The PDK used here is ASAP7 with modified .lib files: the timing, capacitance and power values were changed, while the .lef, .gds and wire RC files are unchanged. All results below are for the modified .lib, and differ from what the original PDK gives.

$ cat src/rtl/if_stage_pkg.sv
// Shared types and constants for the instruction-fetch stage: FSM states,
// IF/ID update actions, the skid entry layout and PC increment helper.
package if_stage_pkg;

  typedef enum logic [1:0] {
    REQ   = 2'd0,
    SKID  = 2'd1,
    DRAIN = 2'd2
  } fetchState_e;

  typedef enum logic [1:0] {
    IFID_HOLD   = 2'd0,
    IFID_BUBBLE = 2'd1,
    IFID_MEM    = 2'd2,
    IFID_SKID   = 2'd3
  } ifIdAction_e;

  typedef struct packed {
    logic [31:0] instr;
    logic [31:0] pc4;
  } fetchEntry_t;

  localparam logic [31:0] PC_INC = 32'd4;
  // A bubble carries no meaningful return address, so its PC+4 is cleared.
  localparam logic [31:0] BUBBLE_PC4 = 32'd0;

  function automatic logic [31:0] incPc(input logic [31:0] pc);
    return pc + PC_INC;
  endfunction

endpackage

$ cat src/rtl/if_skid_buf.sv
// One-entry skid buffer holding an instruction that returned while the
// pipeline was stalled. Priority: clear, then load, then drain.
module if_skid_buf
  import if_stage_pkg::*;
(
  input  logic        clk,
  input  logic        rstN,
  input  logic        load,
  input  logic        drain,
  input  logic        clear,
  input  fetchEntry_t loadEntry,
  output fetchEntry_t entry,
  output logic        valid
);

  fetchEntry_t entry_r;
  logic        valid_r;

  // Entry storage and occupancy flag.
  always_ff @(posedge clk or negedge rstN) begin
    if (!rstN) begin
      entry_r <= '{instr: 32'd0, pc4: 32'd0};
      valid_r <= 1'b0;
    end else if (clear) begin
      valid_r <= 1'b0;
    end else if (load) begin
      entry_r <= loadEntry;
      valid_r <= 1'b1;
    end else if (drain) begin
      valid_r <= 1'b0;
    end else begin
      valid_r <= valid_r;
    end
  end

  assign entry = entry_r;
  assign valid = valid_r;

endmodule

$ cat src/rtl/if_fetch_stage.sv
// Instruction-fetch stage: PC, IF/ID register and imem handshake.
// Optional IF_PERF_CNT_EN adds saturating stall/bubble counters.
module if_fetch_stage
  import if_stage_pkg::*;
#(
  parameter logic [31:0] RESET_PC  = 32'h0000_0000,
  parameter logic [31:0] NOP_INSTR = 32'h0000_0000
) (
  input  logic        clk_i,
  input  logic        rst_n_i,
  input  logic        pc_stall_i,
  input  logic        if_id_stall_i,
  input  logic        flush_i,
  input  logic [31:0] branch_target_i,
  output logic        imem_req_o,
  output logic [31:0] imem_addr_o,
  input  logic        imem_ready_i,
  input  logic [31:0] imem_rdata_i,
  output logic [31:0] if_id_instr_o,
  output logic [31:0] if_id_pc4_o,
  output logic        if_id_valid_o,
  output logic        fetch_busy_o
`ifdef IF_PERF_CNT_EN
  ,
  output logic [31:0] stall_cnt_o,
  output logic [31:0] bubble_cnt_o
`endif
);

  fetchState_e state_r, nextState_s;
  ifIdAction_e ifIdAct_s;
  logic [31:0] pc_r, nextPc_s, pcInc_s;
  logic [31:0] ifIdInstr_r, ifIdPc4_r;
  logic        ifIdValid_r;
  logic        req_r, busy_r;
  logic        stall_s, flushEff_s;
  logic        skidLoad_s, skidDrain_s, skidClear_s, skidValid_s;
  fetchEntry_t skidEntry_s;

  assign stall_s    = pc_stall_i | if_id_stall_i;
  assign flushEff_s = flush_i & ~if_id_stall_i;
  assign pcInc_s    = incPc(pc_r);

  if_skid_buf uSkid (
    .clk       (clk_i),
    .rstN      (rst_n_i),
    .load      (skidLoad_s),
    .drain     (skidDrain_s),
    .clear     (skidClear_s),
    .loadEntry ('{instr: imem_rdata_i, pc4: pcInc_s}),
    .entry     (skidEntry_s),
    .valid     (skidValid_s)
  );

  // Next-state, PC and IF/ID decisions; a flush outranks everything else.
  always_comb begin
    nextState_s = state_r;
    nextPc_s    = pc_r;
    ifIdAct_s   = if_id_stall_i ? IFID_HOLD : IFID_BUBBLE;
    skidLoad_s  = 1'b0;
    skidDrain_s = 1'b0;
    skidClear_s = 1'b0;
    if (flushEff_s) begin
      nextPc_s    = branch_target_i;
      skidClear_s = 1'b1;
      ifIdAct_s   = IFID_BUBBLE;
      case (state_r)
        REQ:     nextState_s = imem_ready_i ? REQ : DRAIN;
        SKID:    nextState_s = REQ;
        DRAIN:   nextState_s = imem_ready_i ? REQ : DRAIN;
        default: nextState_s = REQ;
      endcase
    end else begin
      case (state_r)
        REQ: begin
          if (imem_ready_i) begin
            nextPc_s = pcInc_s;
            if (stall_s) begin
              skidLoad_s  = 1'b1;
              nextState_s = SKID;
            end else begin
              ifIdAct_s = IFID_MEM;
            end
          end else begin
            nextState_s = REQ;
          end
        end
        SKID: begin
          if (!stall_s) begin
            ifIdAct_s   = IFID_SKID;
            skidDrain_s = 1'b1;
            nextState_s = REQ;
          end else begin
            nextState_s = SKID;
          end
        end
        DRAIN: begin
          if (imem_ready_i) begin
            nextState_s = REQ;
          end else begin
            nextState_s = DRAIN;
          end
        end
        default: begin
          nextState_s = REQ;
          ifIdAct_s   = IFID_BUBBLE;
        end
      endcase
    end
  end

  // FSM state, PC and registered handshake outputs.
  always_ff @(posedge clk_i or negedge rst_n_i) begin
    if (!rst_n_i) begin
      state_r <= REQ;
      pc_r    <= RESET_PC;
      req_r   <= 1'b1;
      busy_r  <= 1'b1;
    end else begin
      state_r <= nextState_s;
      pc_r    <= nextPc_s;
      req_r   <= (nextState_s == REQ);
      busy_r  <= (nextState_s == REQ) || (nextState_s == DRAIN);
    end
  end

  // IF/ID pipeline register.
  always_ff @(posedge clk_i or negedge rst_n_i) begin
    if (!rst_n_i) begin
      ifIdInstr_r <= NOP_INSTR;
      ifIdPc4_r   <= 32'd0;
      ifIdValid_r <= 1'b0;
    end else begin
      case (ifIdAct_s)
        IFID_MEM: begin
          ifIdInstr_r <= imem_rdata_i;
          ifIdPc4_r   <= pcInc_s;
          ifIdValid_r <= 1'b1;
        end
        IFID_SKID: begin
          ifIdInstr_r <= skidEntry_s.instr;
          ifIdPc4_r   <= skidEntry_s.pc4;
          ifIdValid_r <= skidValid_s;
        end
        IFID_BUBBLE: begin
          ifIdInstr_r <= NOP_INSTR;
          ifIdPc4_r   <= BUBBLE_PC4;
          ifIdValid_r <= 1'b0;
        end
        default: begin
          ifIdInstr_r <= ifIdInstr_r;
          ifIdPc4_r   <= ifIdPc4_r;
          ifIdValid_r <= ifIdValid_r;
        end
      endcase
    end
  end

  assign imem_req_o    = req_r;
  assign imem_addr_o   = pc_r;
  assign fetch_busy_o  = busy_r;
  assign if_id_instr_o = ifIdInstr_r;
  assign if_id_pc4_o   = ifIdPc4_r;
  assign if_id_valid_o = ifIdValid_r;

`ifdef IF_PERF_CNT_EN
  logic [31:0] stallCnt_r, bubbleCnt_r;

  // Saturating stall and bubble counters.
  always_ff @(posedge clk_i or negedge rst_n_i) begin
    if (!rst_n_i) begin
      stallCnt_r  <= 32'd0;
      bubbleCnt_r <= 32'd0;
    end else begin
      if (stall_s && (stallCnt_r != 32'hFFFF_FFFF)) begin
        stallCnt_r <= stallCnt_r + 32'd1;
      end else begin
        stallCnt_r <= stallCnt_r;
      end
      if ((ifIdAct_s == IFID_BUBBLE) && (bubbleCnt_r != 32'hFFFF_FFFF)) begin
        bubbleCnt_r <= bubbleCnt_r + 32'd1;
      end else begin
        bubbleCnt_r <= bubbleCnt_r;
      end
    end
  end

  assign stall_cnt_o  = stallCnt_r;
  assign bubble_cnt_o = bubbleCnt_r;
`endif

endmodule
$ cat config.mk
export PLATFORM = asap7
export DESIGN_NAME = if_fetch_stage
export DESIGN_NICKNAME = d
export VERILOG_FILES = /design/src/rtl/if_stage_pkg.sv /design/src/rtl/if_skid_buf.sv /design/src/rtl/if_fetch_stage.sv
export SDC_FILE = /design/constraint.sdc
export NUM_CORES = 1
export LEC_CHECK = 0
export ABC_AREA = 0
export BC_NLDM_LIB_FILES = /design/modified/asap7sc7p5t_AO_RVT_FF_nldm_211120.lib /design/modified/asap7sc7p5t_INVBUF_RVT_FF_nldm_220122.lib /design/modified/asap7sc7p5t_OA_RVT_FF_nldm_211120.lib /design/modified/asap7sc7p5t_SIMPLE_RVT_FF_nldm_211120.lib /design/modified/asap7sc7p5t_SEQ_RVT_FF_nldm_220123.lib
export BUFFER_PORTS_ARGS = -buffer_cell BUFx2_ASAP7_75t_R
export CAP_MARGIN = 25
export CORE_MARGIN = 2
export CORE_UTILIZATION = 55
export CORNER = BC
export DETAILED_ROUTE_END_ITERATION = 10
export PLACE_DENSITY_LB_ADDON = 0.3
export SLEW_MARGIN = 0
export SYNTH_ARGS = -nofsm -noshare
export SYNTH_HDL_FRONTEND = slang
export SYNTH_SLANG_ARGS = --single-unit
export TNS_END_PERCENT = 1
$ cat constraint.sdc
# times in ps, capacitances in fF
create_clock -name clk_i -period 270 [get_ports clk_i]
set_input_delay 27 -clock clk_i [delete_from_list [all_inputs] [get_ports clk_i]]
set_output_delay 27 -clock clk_i [all_outputs]
set_load 0.5 [all_outputs]
$ cat asap7_excerpts/config.mk
# Some lines of asap7/config.mk
# A value set with ?= is a default, which the design's own settings replace.
export DONT_USE_CELLS          = *x1p*_ASAP7* *xp*_ASAP7*
export DONT_USE_CELLS          += SDF* ICG*
export PLACE_DENSITY ?= 0.60
export MIN_ROUTING_LAYER       ?= M2
export MIN_CLK_ROUTING_LAYER   ?= M4
export MAX_ROUTING_LAYER       ?= M7
$ cat asap7_excerpts/tech.lef
# Some lines of asap7/lef/asap7_tech_1x_201209.lef
LAYER M1
  TYPE ROUTING ;
  DIRECTION VERTICAL ;
  PITCH 0.036 ;
  WIDTH 0.018 ;
END M1
LAYER M2
  TYPE ROUTING ;
  DIRECTION HORIZONTAL ;
  WIDTH 0.018 ;
  PITCH 0.045 0.036 ;
END M2
LAYER M3
  TYPE ROUTING ;
  DIRECTION VERTICAL ;
  PITCH 0.036 ;
  WIDTH 0.018 ;
END M3
LAYER M4
  TYPE ROUTING ;
  DIRECTION HORIZONTAL ;
  PITCH 0.048 ;
  WIDTH 0.024 ;
END M4
LAYER M5
  TYPE ROUTING ;
  DIRECTION VERTICAL ;
  PITCH 0.048 ;
  WIDTH 0.024 ;
END M5
LAYER M6
  TYPE ROUTING ;
  DIRECTION HORIZONTAL ;
  PITCH 0.064 ;
  WIDTH 0.032 ;
END M6
LAYER M7
  TYPE ROUTING ;
  DIRECTION VERTICAL ;
  PITCH 0.064 ;
  WIDTH 0.032 ;
  TYPE ROUTING ;
  DIRECTION VERTICAL ;
END M7
# Some lines of asap7/lef/asap7sc7p5t_28_R_1x_220121a.lef
SITE asap7sc7p5t
  CLASS CORE ;
  SIZE 0.054 BY 0.270 ;
END asap7sc7p5t
$ cat asap7_excerpts/setRC.tcl
# Some lines of asap7/setRC.tcl
# Resistance in kohm and capacitance in fF, per um of wire. Final timing uses extracted values instead.
set_layer_rc -layer M2 -resistance 4.62311E-02 -capacitance 1.84542E-01
set_layer_rc -layer M3 -resistance 3.63251E-02 -capacitance 1.53955E-01
set_layer_rc -layer M4 -resistance 2.03083E-02 -capacitance 1.89434E-01
set_layer_rc -layer M5 -resistance 1.93005E-02 -capacitance 1.71593E-01
set_layer_rc -layer M6 -resistance 1.18619E-02 -capacitance 1.76146E-01
set_layer_rc -layer M7 -resistance 1.25311E-02 -capacitance 1.47030E-01
set_wire_rc -signal -resistance 3.23151E-02 -capacitance 1.73323E-01
set_wire_rc -clock -resistance 5.13971E-02 -capacitance 1.44549E-01
$ cat asap7_excerpts/modified/cells.lib
/* modified .lib: these are not the original PDK's values */
/* Excerpt of the modified library that the flow read. It holds, for a selection of cell families,
   the type with the most total area after synthesis of run 1. Some cells of the worst setup path
   after synthesis of run 1 are included. Delay tables are given for some arcs of that path, cut to
   the rows and columns near its slews and loads. Where several tables fit an arc's edges, the
   slowest sets its delay; tables that set no delay on this path are left out. The other tables are
   samples, cut to their first index points. All files have the units and conditions of the first.
   Everything else is left out. */
/* /design/modified/asap7sc7p5t_AO_RVT_FF_nldm_211120.lib (modified) */
library (asap7sc7p5t_AO_RVT_FF_nldm_211120) {
  delay_model : table_lookup;
  capacitive_load_unit (1,ff);
  leakage_power_unit : "1pW";
  time_unit : "1ps";
  voltage_unit : "1V";
  nom_voltage : 0.77;
  lu_table_template (delay_template_7x7_x1) {
    variable_1 : input_net_transition;
    variable_2 : total_output_net_capacitance;
  }
  power_lut_template (power_template_7x7_x1) {
    variable_1 : input_transition_time;
    variable_2 : total_output_net_capacitance;
  }
  cell (AO21x1_ASAP7_75t_R) {
    area : 0.08748;
    leakage_power () {
      value : 107.44;
    }
    pin (Y) {
      direction : output;
      function : "(A1 * A2) + (B)";
      internal_power () {
        related_pin : "B";
        when : "(!A1 * !A2)";
        rise_power (power_template_7x7_x1) {
          index_1 ("5, 10, 20");
          index_2 ("0.72, 1.44, 2.88");
          values ( \
            "0.0971591, 0.10173, 0.105694", \
            "0.092494, 0.0962551, 0.100358", \
            "0.0897624, 0.0931718, 0.0975047" \
          );
        }
      }
    }
    pin (A1) {
      direction : input;
      capacitance : 0.502206;
      rise_capacitance : 0.502206;
      fall_capacitance : 0.495394;
    }
    pin (A2) {
      direction : input;
      capacitance : 0.51368;
      rise_capacitance : 0.51368;
      fall_capacitance : 0.513541;
    }
    pin (B) {
      direction : input;
      capacitance : 0.513915;
      rise_capacitance : 0.507723;
      fall_capacitance : 0.513915;
    }
  }
  cell (AO32x1_ASAP7_75t_R) {
    area : 0.11664;
    pin (Y) {
      direction : output;
      function : "(A1 * A2 * A3) + (B1 * B2)";
      timing () {
        related_pin : "B1";
        timing_sense : positive_unate;
        timing_type : combinational;
        when : "(A1 * A2 * !A3 * B2)";
        cell_rise (delay_template_7x7_x1) {
          index_1 ("10, 20");
          index_2 ("0.72, 1.44");
          values ( \
            "13.7424, 15.8231", \
            "15.7437, 17.8207" \
          );
        }
      }
    }
    pin (A1) {
      direction : input;
      capacitance : 0.450306;
      rise_capacitance : 0.446337;
      fall_capacitance : 0.450306;
    }
    pin (A2) {
      direction : input;
      capacitance : 0.380487;
      rise_capacitance : 0.380487;
      fall_capacitance : 0.377774;
    }
    pin (A3) {
      direction : input;
      capacitance : 0.419133;
      rise_capacitance : 0.419133;
      fall_capacitance : 0.416204;
    }
    pin (B1) {
      direction : input;
      capacitance : 0.393586;
      rise_capacitance : 0.392979;
      fall_capacitance : 0.393586;
    }
    pin (B2) {
      direction : input;
      capacitance : 0.358902;
      rise_capacitance : 0.358902;
      fall_capacitance : 0.354744;
    }
  }
}
/* /design/modified/asap7sc7p5t_INVBUF_RVT_FF_nldm_220122.lib (modified) */
library (asap7sc7p5t_INVBUF_RVT_FF_nldm_211120) {
  lu_table_template (delay_template_7x7_x1) {
    variable_1 : input_net_transition;
    variable_2 : total_output_net_capacitance;
  }
  power_lut_template (power_template_7x7_x1) {
    variable_1 : input_transition_time;
    variable_2 : total_output_net_capacitance;
  }
  cell (BUFx2_ASAP7_75t_R) {
    area : 0.0729;
    leakage_power () {
      value : 81.7599;
    }
    pin (Y) {
      direction : output;
      function : "A";
    }
    pin (A) {
      direction : input;
      capacitance : 0.496256;
      rise_capacitance : 0.496256;
      fall_capacitance : 0.495967;
    }
  }
  cell (BUFx6f_ASAP7_75t_R) {
    area : 0.1458;
    pin (Y) {
      direction : output;
      function : "A";
      timing () {
        related_pin : "A";
        timing_sense : positive_unate;
        timing_type : combinational;
        cell_fall (delay_template_7x7_x1) {
          index_1 ("10, 20");
          index_2 ("2.88, 5.76, 11.52, 23.04");
          values ( \
            "11.6276, 13.0362, 15.4382, 19.6595", \
            "14.3033, 15.7337, 18.0917, 22.3106" \
          );
        }
      }
    }
    pin (A) {
      direction : input;
      capacitance : 1.14652;
      rise_capacitance : 1.14652;
      fall_capacitance : 1.14347;
    }
  }
  cell (INVx1_ASAP7_75t_R) {
    area : 0.04374;
    leakage_power () {
      value : 42.7272;
    }
    pin (Y) {
      direction : output;
      function : "!A";
      timing () {
        related_pin : "A";
        timing_sense : negative_unate;
        timing_type : combinational;
        cell_rise (delay_template_7x7_x1) {
          index_1 ("5, 10, 20");
          index_2 ("0.72, 1.44");
          values ( \
            "7.00136, 9.66353", \
            "8.99378, 11.9305", \
            "11.8134, 15.7143" \
          );
        }
      }
      internal_power () {
        related_pin : "A";
        rise_power (power_template_7x7_x1) {
          index_1 ("5, 10, 20");
          index_2 ("0.72, 1.44, 2.88");
          values ( \
            "0.124891, 0.128626, 0.131691", \
            "0.120249, 0.122497, 0.124772", \
            "0.12187, 0.122749, 0.123482" \
          );
        }
      }
    }
    pin (A) {
      direction : input;
      capacitance : 0.779436;
      rise_capacitance : 0.779393;
      fall_capacitance : 0.779436;
    }
  }
}
/* /design/modified/asap7sc7p5t_OA_RVT_FF_nldm_211120.lib (modified) */
library (asap7sc7p5t_OA_RVT_FF_nldm_211120) {
  lu_table_template (delay_template_7x7_x1) {
    variable_1 : input_net_transition;
    variable_2 : total_output_net_capacitance;
  }
  cell (OA21x2_ASAP7_75t_R) {
    area : 0.10206;
    leakage_power () {
      value : 170.486;
    }
    pin (Y) {
      direction : output;
      function : "(A1 * B) + (A2 * B)";
    }
    pin (A1) {
      direction : input;
      capacitance : 0.507053;
      rise_capacitance : 0.500298;
      fall_capacitance : 0.507053;
    }
    pin (A2) {
      direction : input;
      capacitance : 0.531762;
      rise_capacitance : 0.531762;
      fall_capacitance : 0.531705;
    }
    pin (B) {
      direction : input;
      capacitance : 0.521783;
      rise_capacitance : 0.521783;
      fall_capacitance : 0.515987;
    }
  }
  cell (OAI21x1_ASAP7_75t_R) {
    area : 0.11664;
    pin (Y) {
      direction : output;
      function : "(!A1 * !A2) + (!B)";
      timing () {
        related_pin : "A2";
        timing_sense : negative_unate;
        timing_type : combinational;
        cell_rise (delay_template_7x7_x1) {
          index_1 ("20, 40, 80");
          index_2 ("0.72, 1.44");
          values ( \
            "10.0912, 12.1579", \
            "12.6061, 15.1299", \
            "16.366, 19.4922" \
          );
        }
      }
    }
    pin (A1) {
      direction : input;
      capacitance : 1.01615;
      rise_capacitance : 1.01615;
      fall_capacitance : 1.00443;
    }
    pin (A2) {
      direction : input;
      capacitance : 0.884714;
      rise_capacitance : 0.88364;
      fall_capacitance : 0.884714;
    }
    pin (B) {
      direction : input;
      capacitance : 1.13069;
      rise_capacitance : 1.13018;
      fall_capacitance : 1.13069;
    }
  }
}
/* /design/modified/asap7sc7p5t_SIMPLE_RVT_FF_nldm_211120.lib (modified) */
library (asap7sc7p5t_SIMPLE_RVT_FF_nldm_250407) {
  lu_table_template (delay_template_7x7) {
    variable_1 : input_net_transition;
    variable_2 : total_output_net_capacitance;
  }
  cell (AND2x2_ASAP7_75t_R) {
    area : 0.08748;
    cell_leakage_power : 81.3367;
    leakage_power () {
      value : 81.3367;
    }
    pin (Y) {
      direction : output;
      function : "(A * B)";
      timing () {
        related_pin : "A";
        timing_sense : positive_unate;
        timing_type : combinational;
        cell_rise (delay_template_7x7) {
          index_1 ("5, 10");
          index_2 ("1.44, 2.88");
          values ( \
            "10.8483, 12.7058", \
            "11.5723, 13.4281" \
          );
        }
      }
    }
    pin (A) {
      direction : input;
      capacitance : 0.469387;
      rise_capacitance : 0.469387;
      fall_capacitance : 0.460016;
    }
    pin (B) {
      direction : input;
      capacitance : 0.478919;
      rise_capacitance : 0.478195;
      fall_capacitance : 0.478919;
    }
  }
  cell (NAND2x1_ASAP7_75t_R) {
    area : 0.08748;
    cell_leakage_power : 58.4182;
    leakage_power () {
      value : 58.4182;
    }
    pin (Y) {
      direction : output;
      function : "(!A) + (!B)";
      timing () {
        related_pin : "A";
        timing_sense : negative_unate;
        timing_type : combinational;
        cell_rise (delay_template_7x7) {
          index_1 ("5, 10");
          index_2 ("0.72, 1.44");
          values ( \
            "6.9019, 8.68391", \
            "8.36064, 10.1533" \
          );
        }
      }
    }
    pin (A) {
      direction : input;
      capacitance : 0.949502;
      rise_capacitance : 0.949502;
      fall_capacitance : 0.919873;
    }
    pin (B) {
      direction : input;
      capacitance : 0.950884;
      rise_capacitance : 0.949467;
      fall_capacitance : 0.950884;
    }
  }
  cell (NOR2x1_ASAP7_75t_R) {
    area : 0.08748;
    cell_leakage_power : 38.992;
    leakage_power () {
      value : 38.992;
    }
    pin (Y) {
      direction : output;
      function : "(!A * !B)";
      timing () {
        related_pin : "A";
        timing_sense : negative_unate;
        timing_type : combinational;
        cell_rise (delay_template_7x7) {
          index_1 ("5, 10");
          index_2 ("0.72, 1.44, 2.88");
          values ( \
            "5.49154, 7.02048, 10.0109", \
            "6.47794, 8.05568, 11.061" \
          );
        }
      }
    }
    pin (A) {
      direction : input;
      capacitance : 1.01318;
      rise_capacitance : 0.979058;
      fall_capacitance : 1.01318;
    }
    pin (B) {
      direction : input;
      capacitance : 1.0269;
      rise_capacitance : 1.0269;
      fall_capacitance : 1.02507;
    }
  }
  cell (OR3x1_ASAP7_75t_R) {
    area : 0.08748;
    cell_leakage_power : 118.675;
    leakage_power () {
      value : 118.675;
    }
    pin (Y) {
      direction : output;
      function : "(A) + (B) + (C)";
    }
    pin (A) {
      direction : input;
      capacitance : 0.594862;
      rise_capacitance : 0.594862;
      fall_capacitance : 0.593745;
    }
    pin (B) {
      direction : input;
      capacitance : 0.558;
      rise_capacitance : 0.547329;
      fall_capacitance : 0.558;
    }
    pin (C) {
      direction : input;
      capacitance : 0.588104;
      rise_capacitance : 0.576178;
      fall_capacitance : 0.588104;
    }
  }
  cell (OR4x1_ASAP7_75t_R) {
    area : 0.10206;
    pin (Y) {
      direction : output;
      function : "(A) + (B) + (C) + (D)";
      timing () {
        related_pin : "B";
        timing_sense : positive_unate;
        timing_type : combinational;
        cell_fall (delay_template_7x7) {
          index_1 ("20, 40");
          index_2 ("0.72, 1.44");
          values ( \
            "26.0214, 28.8037", \
            "29.7558, 32.6463" \
          );
        }
      }
    }
    pin (A) {
      direction : input;
      capacitance : 0.597806;
      rise_capacitance : 0.597806;
      fall_capacitance : 0.596396;
    }
    pin (B) {
      direction : input;
      capacitance : 0.558417;
      rise_capacitance : 0.547951;
      fall_capacitance : 0.558417;
    }
    pin (C) {
      direction : input;
      capacitance : 0.557224;
      rise_capacitance : 0.545696;
      fall_capacitance : 0.557224;
    }
    pin (D) {
      direction : input;
      capacitance : 0.573703;
      rise_capacitance : 0.56117;
      fall_capacitance : 0.573703;
    }
  }
  cell (TIEHIx1_ASAP7_75t_R) {
    area : 0.04374;
    cell_leakage_power : 1.15025;
    leakage_power () {
      value : 1.15025;
    }
    pin (H) {
      direction : output;
      function : "1";
    }
  }
  cell (XNOR2x2_ASAP7_75t_R) {
    area : 0.16038;
    cell_leakage_power : 123.492;
    leakage_power () {
      value : 123.492;
    }
    pin (Y) {
      direction : output;
      function : "(A * B) + (!A * !B)";
      timing () {
        related_pin : "A";
        timing_sense : non_unate;
        timing_type : combinational;
        cell_rise (delay_template_7x7) {
          index_1 ("5, 10");
          index_2 ("1.44, 2.88, 5.76");
          values ( \
            "17.8324, 19.7823, 23.2832", \
            "18.826, 20.7806, 24.278" \
          );
        }
      }
    }
    pin (A) {
      direction : input;
      capacitance : 1.00648;
      rise_capacitance : 1.00052;
      fall_capacitance : 1.00648;
    }
    pin (B) {
      direction : input;
      capacitance : 0.943336;
      rise_capacitance : 0.943336;
      fall_capacitance : 0.853942;
    }
  }
}
/* /design/modified/asap7sc7p5t_SEQ_RVT_FF_nldm_220123.lib (modified) */
library (asap7sc7p5t_SEQ_RVT_FF_nldm_220123) {
  lu_table_template (delay_template_7x7) {
    variable_1 : input_net_transition;
    variable_2 : total_output_net_capacitance;
  }
  power_lut_template (passive_power_template_7x1) {
    variable_1 : input_transition_time;
  }
  cell (DFFASRHQNx1_ASAP7_75t_R) {
    area : 0.37908;
    leakage_power () {
      value : 268.846;
    }
    pin (QN) {
      direction : output;
      function : "IQN";
      timing () {
        related_pin : "CLK";
        timing_sense : non_unate;
        timing_type : rising_edge;
        cell_fall (delay_template_7x7) {
          index_1 ("5, 10");
          index_2 ("2.88, 5.76, 11.52");
          values ( \
            "35.535, 42.8563, 54.6635", \
            "36.7038, 44.0229, 55.8297" \
          );
        }
      }
    }
    pin (CLK) {
      direction : input;
      capacitance : 0.382396;
      rise_capacitance : 0.382396;
      fall_capacitance : 0.382248;
      internal_power () {
        when : "(!D * !RESETN * !SETN * !QN)";
        rise_power (passive_power_template_7x1) {
          index_1 ("5, 10, 20");
          values ( \
            "0.28098, 0.276914, 0.272976" \
          );
        }
      }
    }
    pin (D) {
      direction : input;
      capacitance : 0.473806;
      rise_capacitance : 0.473806;
      fall_capacitance : 0.471588;
    }
    pin (RESETN) {
      direction : input;
      capacitance : 0.610211;
      rise_capacitance : 0.610211;
      fall_capacitance : 0.60823;
    }
    pin (SETN) {
      direction : input;
      capacitance : 0.88499;
      rise_capacitance : 0.883204;
      fall_capacitance : 0.88499;
    }
    ff (IQN,IQNN) {
      clear : "!SETN";
      clocked_on : "CLK";
      next_state : "!D";
      preset : "!RESETN";
    }
  }
}
Results with the modified .lib:
# The excerpt's cells in the synthesized netlist of run 1
[synth_cells_by_type]
columns = ["lib_cell", "n", "area_um2"]
rows = [
  ["DFFASRHQNx1", 166, 62.927],
  ["AO21x1", 85, 7.436],
  ["INVx1", 163, 7.130],
  ["OA21x2", 64, 6.532],
  ["AND2x2", 61, 5.336],
  ["BUFx2", 69, 5.030],
  ["XNOR2x2", 24, 3.849],
  ["OR3x1", 33, 2.887],
  ["OR4x1", 21, 2.143],
  ["NAND2x1", 17, 1.487],
  ["NOR2x1", 17, 1.487],
  ["OAI21x1", 10, 1.166],
  ["AO32x1", 5, 0.583],
  ["BUFx6f", 2, 0.292],
  ["TIEHIx1", 1, 0.044],
  ["other types (20)", 138, 17.627],
  ["all cells", 876, 125.957],
]

# Slew, load and delay along the worst setup path after synthesis of run 1
# OpenSTA, ideal clock, no wires.
[synth_launch]
path_type = "flip-flop to flip-flop"
launch_clock_arrival_ps = 0.0
[synth_path_arcs]
columns = ["lib_cell", "pins", "edges", "input_slew_ps", "fanout", "output_load_fF", "cell_delay_ps"]
rows = [
  ["DFFASRHQNx1", "CLK -> QN", "rise -> fall", 0.0, 6, 4.31, 38.0],
  ["OR5x1", "B -> Y", "fall -> fall", 25.6, 6, 4.03, 42.2],
  ["OR4x1", "B -> Y", "fall -> fall", 27.3, 1, 1.14, 29.0],
  ["BUFx6f", "A -> Y", "fall -> fall", 12.0, 9, 7.45, 14.3],
  ["OR3x1", "C -> Y", "fall -> fall", 8.5, 5, 3.31, 27.4],
  ["OAI21x1", "A2 -> Y", "fall -> rise", 20.3, 1, 0.39, 9.2],
  ["AO32x1", "B1 -> Y", "rise -> rise", 10.4, 1, 0.50, 13.2],
  ["BUFx2", "A -> Y", "rise -> rise", 6.5, 1, 0.47, 10.2],
]
[synth_capture]
arrival_ps = 183.6
t_required_ps = 259.0
setup_slack_ps = 75.4

Results with the modified .lib:
==> flow_summary.json, run 1 <==
{
  "status": "completed",
  "cts_root_buffer": "BUFx4",
  "netlist_area_sq_um": 126,
  "timing.slew.headroom_pct": 67.6,
  "hp-class": "in -> reg",
  "clk_latency_ps": 52,
  "io_pins": 169,
  "holdBufCountCts": 71,
  "ant_nets": 0,
  "r2r_start": "imem_addr_o[3]$_DFFE_PN0P_",
  "netlist-cell-type-count": 35,
  "startpoint": "imem_addr_o[3]$_DFFE_PN0P_",
  "die_h_um": 19.1,
  "finalCritPeriodShare_pct": 86.3,
  "cts_setup_buffers": 0,
  "num-nets-final": 1317,
  "diodes": 0,
  "gp_congestion": 0.588,
  "start_util_pct": 56.3,
  "rsz0062_at_grt": "no",
  "place_area_sq_um": 145,
  "setup-violations-final": 0,
  "syn-instance-count": 876,
  "grt_use_total_pct": 9.82,
  "drc": 0,
  "clk_pin_slew_worst_paths_ps": 11,
  "hold_violations": 0,
  "ctsResizeCount": 0,
  "seqCellArea_sq_um": 62.9,
  "cts_tree": "done",
  "area_delta_synth_final_pct": 24.1,
  "clk_path_buf_depth": 2,
  "core_sq_um": 224,
  "io_buffer_count": 168,
  "cpMostUsedCell": "OA211x2",
  "cp_cell_sequence": "OR5x1 > OR4x1 > OA211x2 > INVx1 > OA211x2",
  "maxSlewViolCount": 0,
  "die_width_um": 19.1,
  "avgSynthCellArea_sq_um": 0.144,
  "grt_max_degree": 61,
  "dr_wl_m4_um": 413,
  "cts_buffers": 17,
  "drtPass1Iterations": 4,
  "die-area_sq_um": 366,
  "multi_input_area_sq_um": 49.9,
  "seq_area_frac_synth_pct": 50.0,
  "rows": 55,
  "slowest_stage": "OR4x1",
  "drt_wl_total_um": 3030,
  "synth_flop_cell": "DFFASRHQNx1",
  "ir_worst_vdd_mv": 5.76,
  "final_area_sq_um": 156,
  "drv_cap": 0,
  "worst_pin_slew_ps": 104,
  "min_from": "branch_target_i[27]",
  "setup_slack_ps": 37.1,
  "drt-vias-per-instance": 7.03,
  "drive_gt1_share_pct": 37.9,
  "grt_pass1_wl_um": 4660,
  "critical-path-max-stage-delay_ps": 61,
  "grt_pass1_vias": 8620,
  "synthArstFlopShare_pct": 100,
  "power.density_mw_per_mm2": 16600,
  "dp_hpwl_um": 2150,
  "finClkSkew_ps": 4.71,
  "wl_m2_um": 1090,
  "p_total_mw": 2.60,
  "crit_fanout": 16,
  "fillCellCount": 1125,
  "critPathLaunchType": "flip-flop",
  "vias": 9635,
  "critPathKind": "reg -> reg",
  "fmax_ghz": 4.29,
  "drt-initial-drc-count": 255,
  "htreeDepth": 4,
  "wl_per_cell_um": 2.21,
  "wl_m3_um": 1440,
  "final_common_cell": "BUFx2",
  "pre_cts_ws_ps": 45.5,
  "tns_ps": 0,
  "yosys_warnings": 1,
  "ys_ff_latch": 166,
  "required_ps": 308,
  "cp.arrival_ps": 271,
  "layout_common_cells": "BUFx2, INVx1, DFFASRHQNx1, TIEHIx1, AO21x1",
  "min_period_ps": 233,
  "clock-sinks": 166,
  "overflow": 0,
  "end_kind": "flip-flop",
  "power.leakage_nw": 87.8
}
## flip-flops by register name, summed over array words and instances (netlist names)
| signal | count |
|---|---|
| fetch_busy_o | 1 |
| uSkid.entry | 64 |
| imem_addr_o | 32 |
| imem_req_o | 1 |
| state_r | 2 |
| if_id_valid_o | 1 |
| uSkid.valid | 1 |
| if_id_pc4_o | 32 |
| if_id_instr_o | 32 |
## synthesized netlist by cell type (11+ instances only)
cell / instances / share of area, %
AO21x1: 85 / 5.9
AO222x2: 13 / 1.8
BUFx2: 69 / 4.0
XNOR2x2: 24 / 3.1
AO221x1: 41 / 4.7
OA21x2: 64 / 5.2
OR2x2: 11 / 0.76
NAND2x1: 17 / 1.2
AND2x2: 61 / 4.2
DFFASRHQNx1: 166 / 50
INVx1: 163 / 5.7
OR3x1: 33 / 2.3
AND3x1: 25 / 1.7
NOR2x1: 17 / 1.2
OR4x1: 21 / 1.7
## area by class of cell
| class | count | area share, % |
|---|---|---|
| tap | 110 | 2.05 |
| inverter | 163 | 4.56 |
| clock inverter | 8 | 0.280 |
| timing repair buffer | 263 | 12.7 |
| sequential | 166 | 40.2 |
| tie | 166 | 4.64 |
| multi-input combinational | 470 | 31.9 |
| clock buffer | 24 | 3.65 |
## metal layers
metal  track usage, %  vias to the layer above  part of all wire (%)
M1                  -                     3502                     -
M2               23.0                     5254                    36
M3               19.4                      791                    48
M4               3.91                       88                    14
M5               1.87                        0                   2.7
M6                  0                        0                     0
M7                  0                        -                     0
## worst paths after layout
check                                         endpoint  slack, ps  cells after the start
hold reg to reg            if_id_pc4_o[27]$_DFFE_PN0P_         28                      1
setup / recovery           imem_addr_o[16]$_DFFE_PN0P_         37                      5
setup reg to reg           imem_addr_o[16]$_DFFE_PN0P_         37                      5
max in group asynchronous  if_id_pc4_o[17]$_DFFE_PN0P_        201                      3
hold / removal             imem_addr_o[27]$_DFFE_PN0P_          2                      4
min in group asynchronous   if_id_pc4_o[6]$_DFFE_PN0P_          3                      2
## metrics by stage
| stage | std cells | hold WS [ps] | util (%) |
|---|---|---|---|
| final | 1370 | 2.41 | 69.9 |
| after global routing | 1370 | 0.182 | 69.9 |
| after CTS | 1364 | 0.0847 | 69.7 |
| after detailed placement | 1261 | 28.0 | 64.6 |
| after global placement | 1261 | 27.8 | 64.6 |
| after floorplan | 1041 | 7.40 | - |
## where the power goes
part	switching (mW)	leakage, nW	total [mW]	internal, mW
Clock	0.299	5.54	0.980	0.682
Combinational	0.317	55.7	0.683	0.366
Sequential	0.109	26.6	0.933	0.824
## worst max-delay path: cells and delay by family, from the launching register on
kind,cells,cell delay [ps]
buffers and inverters,1,8
AO/OA/AOI/OAI,2,56
flip-flops,1,42
AND/OR/NAND/NOR,2,106
## cells by family after synthesis
| kind of cell | after synthesis | share of synthesized area [%] |
|---|---|---|
| AND/OR/NAND/NOR | 198 | 14.3 |
| XOR/XNOR | 27 | 3.46 |
| other | 1 | 0.0347 |
| flip-flops | 166 | 50.0 |
| AO/OA/AOI/OAI | 245 | 21.9 |
| buffers and inverters | 239 | 10.4 |
(Power assumes the default switching activity.)
==> run 2: changes to the inputs <==
--- a/config.mk
+++ b/config.mk
@@ -13,6 +13,7 @@
 export CORE_UTILIZATION = 55
 export CORNER = BC
 export DETAILED_ROUTE_END_ITERATION = 10
+export MAX_ROUTING_LAYER = M5
 export PLACE_DENSITY_LB_ADDON = 0.3
 export SLEW_MARGIN = 0
 export SYNTH_ARGS = -nofsm -noshare
Results with the modified .lib:
==> flow_summary.json, run 2 (synthesized netlist as in run 1, its figures left out) <==
{
  "grt_pass1_vias": 8691,
  "pwr-share-clk_pct": 37.2,
  "required_ps": 307,
  "clock-sinks": 166,
  "cpMostUsedCell": "OA211x2",
  "p_total_mw": 2.57,
  "cp.arrival_ps": 268,
  "maxSlewViolCount": 0,
  "layout_common_cells": "BUFx2, DFFASRHQNx1, TIEHIx1",
  "drt-vias-per-instance": 7.06,
  "placed_cells": 1261,
  "clk_pin_slew_worst_paths_ps": 13,
  "io_pins": 169,
  "drv_cap": 0,
  "rsz0062_at_grt": "no",
  "ctsResizeCount": 0,
  "gp_congestion": 0.637,
  "place_area_sq_um": 145,
  "r2r_start": "imem_addr_o[3]$_DFFE_PN0P_",
  "area_delta_synth_final_pct": 24.1,
  "grt_max_degree": 61,
  "overflow": 0,
  "fillCellCount": 1134,
  "cts_setup_buffers": 0,
  "cp_cell_sequence": "OR5x1 > OR4x1 > OA211x2 > INVx1 > OA211x2",
  "min_period_ps": 230,
  "fmax_ghz": 4.34,
  "start_util_pct": 56.3,
  "die_width_um": 19.1,
  "grt_use_total_pct": 12.9,
  "hold_violations": 0,
  "io_buffer_count": 168,
  "final_common_cell": "BUFx2",
  "setup-violations-final": 0,
  "dp_hpwl_um": 2150,
  "switching_power_uw": 743,
  "drive_gt1_share_pct": 38.1,
  "seqPwrFrac_pct": 36.2,
  "core_sq_um": 224,
  "wl_m2_um": 1090,
  "combPwrFrac_pct": 26.5,
  "diodes": 0,
  "finalCritPeriodShare_pct": 85.3,
  "critical-path-max-stage-delay_ps": 60,
  "critPathLaunchType": "flip-flop",
  "drt-initial-drc-count": 309,
  "die-area_sq_um": 366,
  "rr_worst_depth": 5,
  "dr_wl_m4_um": 413,
  "tns_ps": 0,
  "end_kind": "flip-flop",
  "num-nets-final": 1318,
  "rr_endpoint": "imem_addr_o[16]$_DFFE_PN0P_",
  "power.density_mw_per_mm2": 16500,
  "rows": 55,
  "critPathKind": "reg -> reg",
  "die_h_um": 19.1,
  "cts_buffers": 17,
  "crit_fanout": 16,
  "drc": 0,
  "vias": 9673,
  "largest_reg_flops": 64,
  "finClkSkew_ps": 4.25,
  "clk_latency_ps": 51,
  "grt_pass1_wl_um": 4650,
  "clk_path_buf_depth": 2,
  "final_area_sq_um": 156,
  "hold_ws_ps": 1.88,
  "htreeDepth": 4,
  "holdBufCountCts": 72,
  "switching_share_pct": 28.9,
  "slowest_stage": "OR4x1",
  "hp-class": "in -> async",
  "cts_root_buffer": "BUFx4",
  "drt_wl_total_um": 3010,
  "wl_m3_um": 1420,
  "power.leakage_nw": 87.8,
  "cts_tree": "done",
  "power.internal_mw": 1.83,
  "drtPass1Iterations": 4,
  "r2r_setup_slack_ps": 40,
  "ir_worst_vdd_mv": 5.88,
  "wl_per_cell_um": 2.20,
  "instances_no_fill": 1371,
  "status": "completed",
  "ant_nets": 0,
  "worst_pin_slew_ps": 101,
  "timing.slew.headroom_pct": 68.6
}
run 2: power groups by stage:
stage	Sequential, mW	Clock, mW	Combinational (mW)
after floorplan	0.916	0	0.510
after global placement	0.940	0	0.645
after detailed placement	0.943	0	0.652
after CTS	0.932	0.964	0.680
after global routing	0.941	0.989	0.722
final	0.933	0.958	0.682
run 2: critical path, delay by kind of cell, from the launching register on:
family / cells / cell delay [ps]
buf+inv: 1 / 8
compound gates: 2 / 56
flops: 1 / 42
simple gates: 2 / 105
run 2: worst max path at each step:
stage | from | end | cells after the start
6_report | imem_addr_o[3]$_DFFE_PN0P_ | imem_addr_o[16]$_DFFE_PN0P_ | 5
5_1_grt | imem_addr_o[3]$_DFFE_PN0P_ | imem_addr_o[25]$_DFFE_PN0P_ | 5
4_1_cts | imem_addr_o[3]$_DFFE_PN0P_ | imem_addr_o[16]$_DFFE_PN0P_ | 5
3_5_place_dp | imem_addr_o[3]$_DFFE_PN0P_ | imem_addr_o[16]$_DFFE_PN0P_ | 5
3_3_place_gp | imem_addr_o[3]$_DFFE_PN0P_ | imem_addr_o[16]$_DFFE_PN0P_ | 5
2_1_floorplan | imem_addr_o[3]$_DFFE_PN0P_ | imem_addr_o[25]$_DFFE_PN0P_ | 7
run 2: through the flow:
step / utilization [%] / worst slack, ps
floorplan: - / 75.4
global placement: 64.6 / 47.8
detailed placement: 64.6 / 47.2
CTS: 69.7 / 42.1
global route: 69.9 / 36.4
finish: 69.9 / 39.6
run 2: area by class of cell:
cell class | count | area [sq um] | share of cell area (%)
Tie cell | 166 | 7.26 | 4.65
Sequential cell | 166 | 62.9 | 40.3
Multi-Input combinational cell | 470 | 49.9 | 31.9
Timing Repair Buffer | 264 | 19.9 | 12.7
Clock inverter | 9 | 0.642 | 0.410
Inverter | 163 | 7.13 | 4.56
Clock buffer | 23 | 5.34 | 3.41
Tap cell | 110 | 3.21 | 2.05
run 2: per-layer routing:
metal  track usage (%)  vias up  share of wire, %
M7                   -        -                 0
M6                   -        0                 0
M5                2.25        0               2.8
M4                3.79       96                14
M3                19.3      759                47
M2                23.2     5311                36
M1                   -     3507                 -
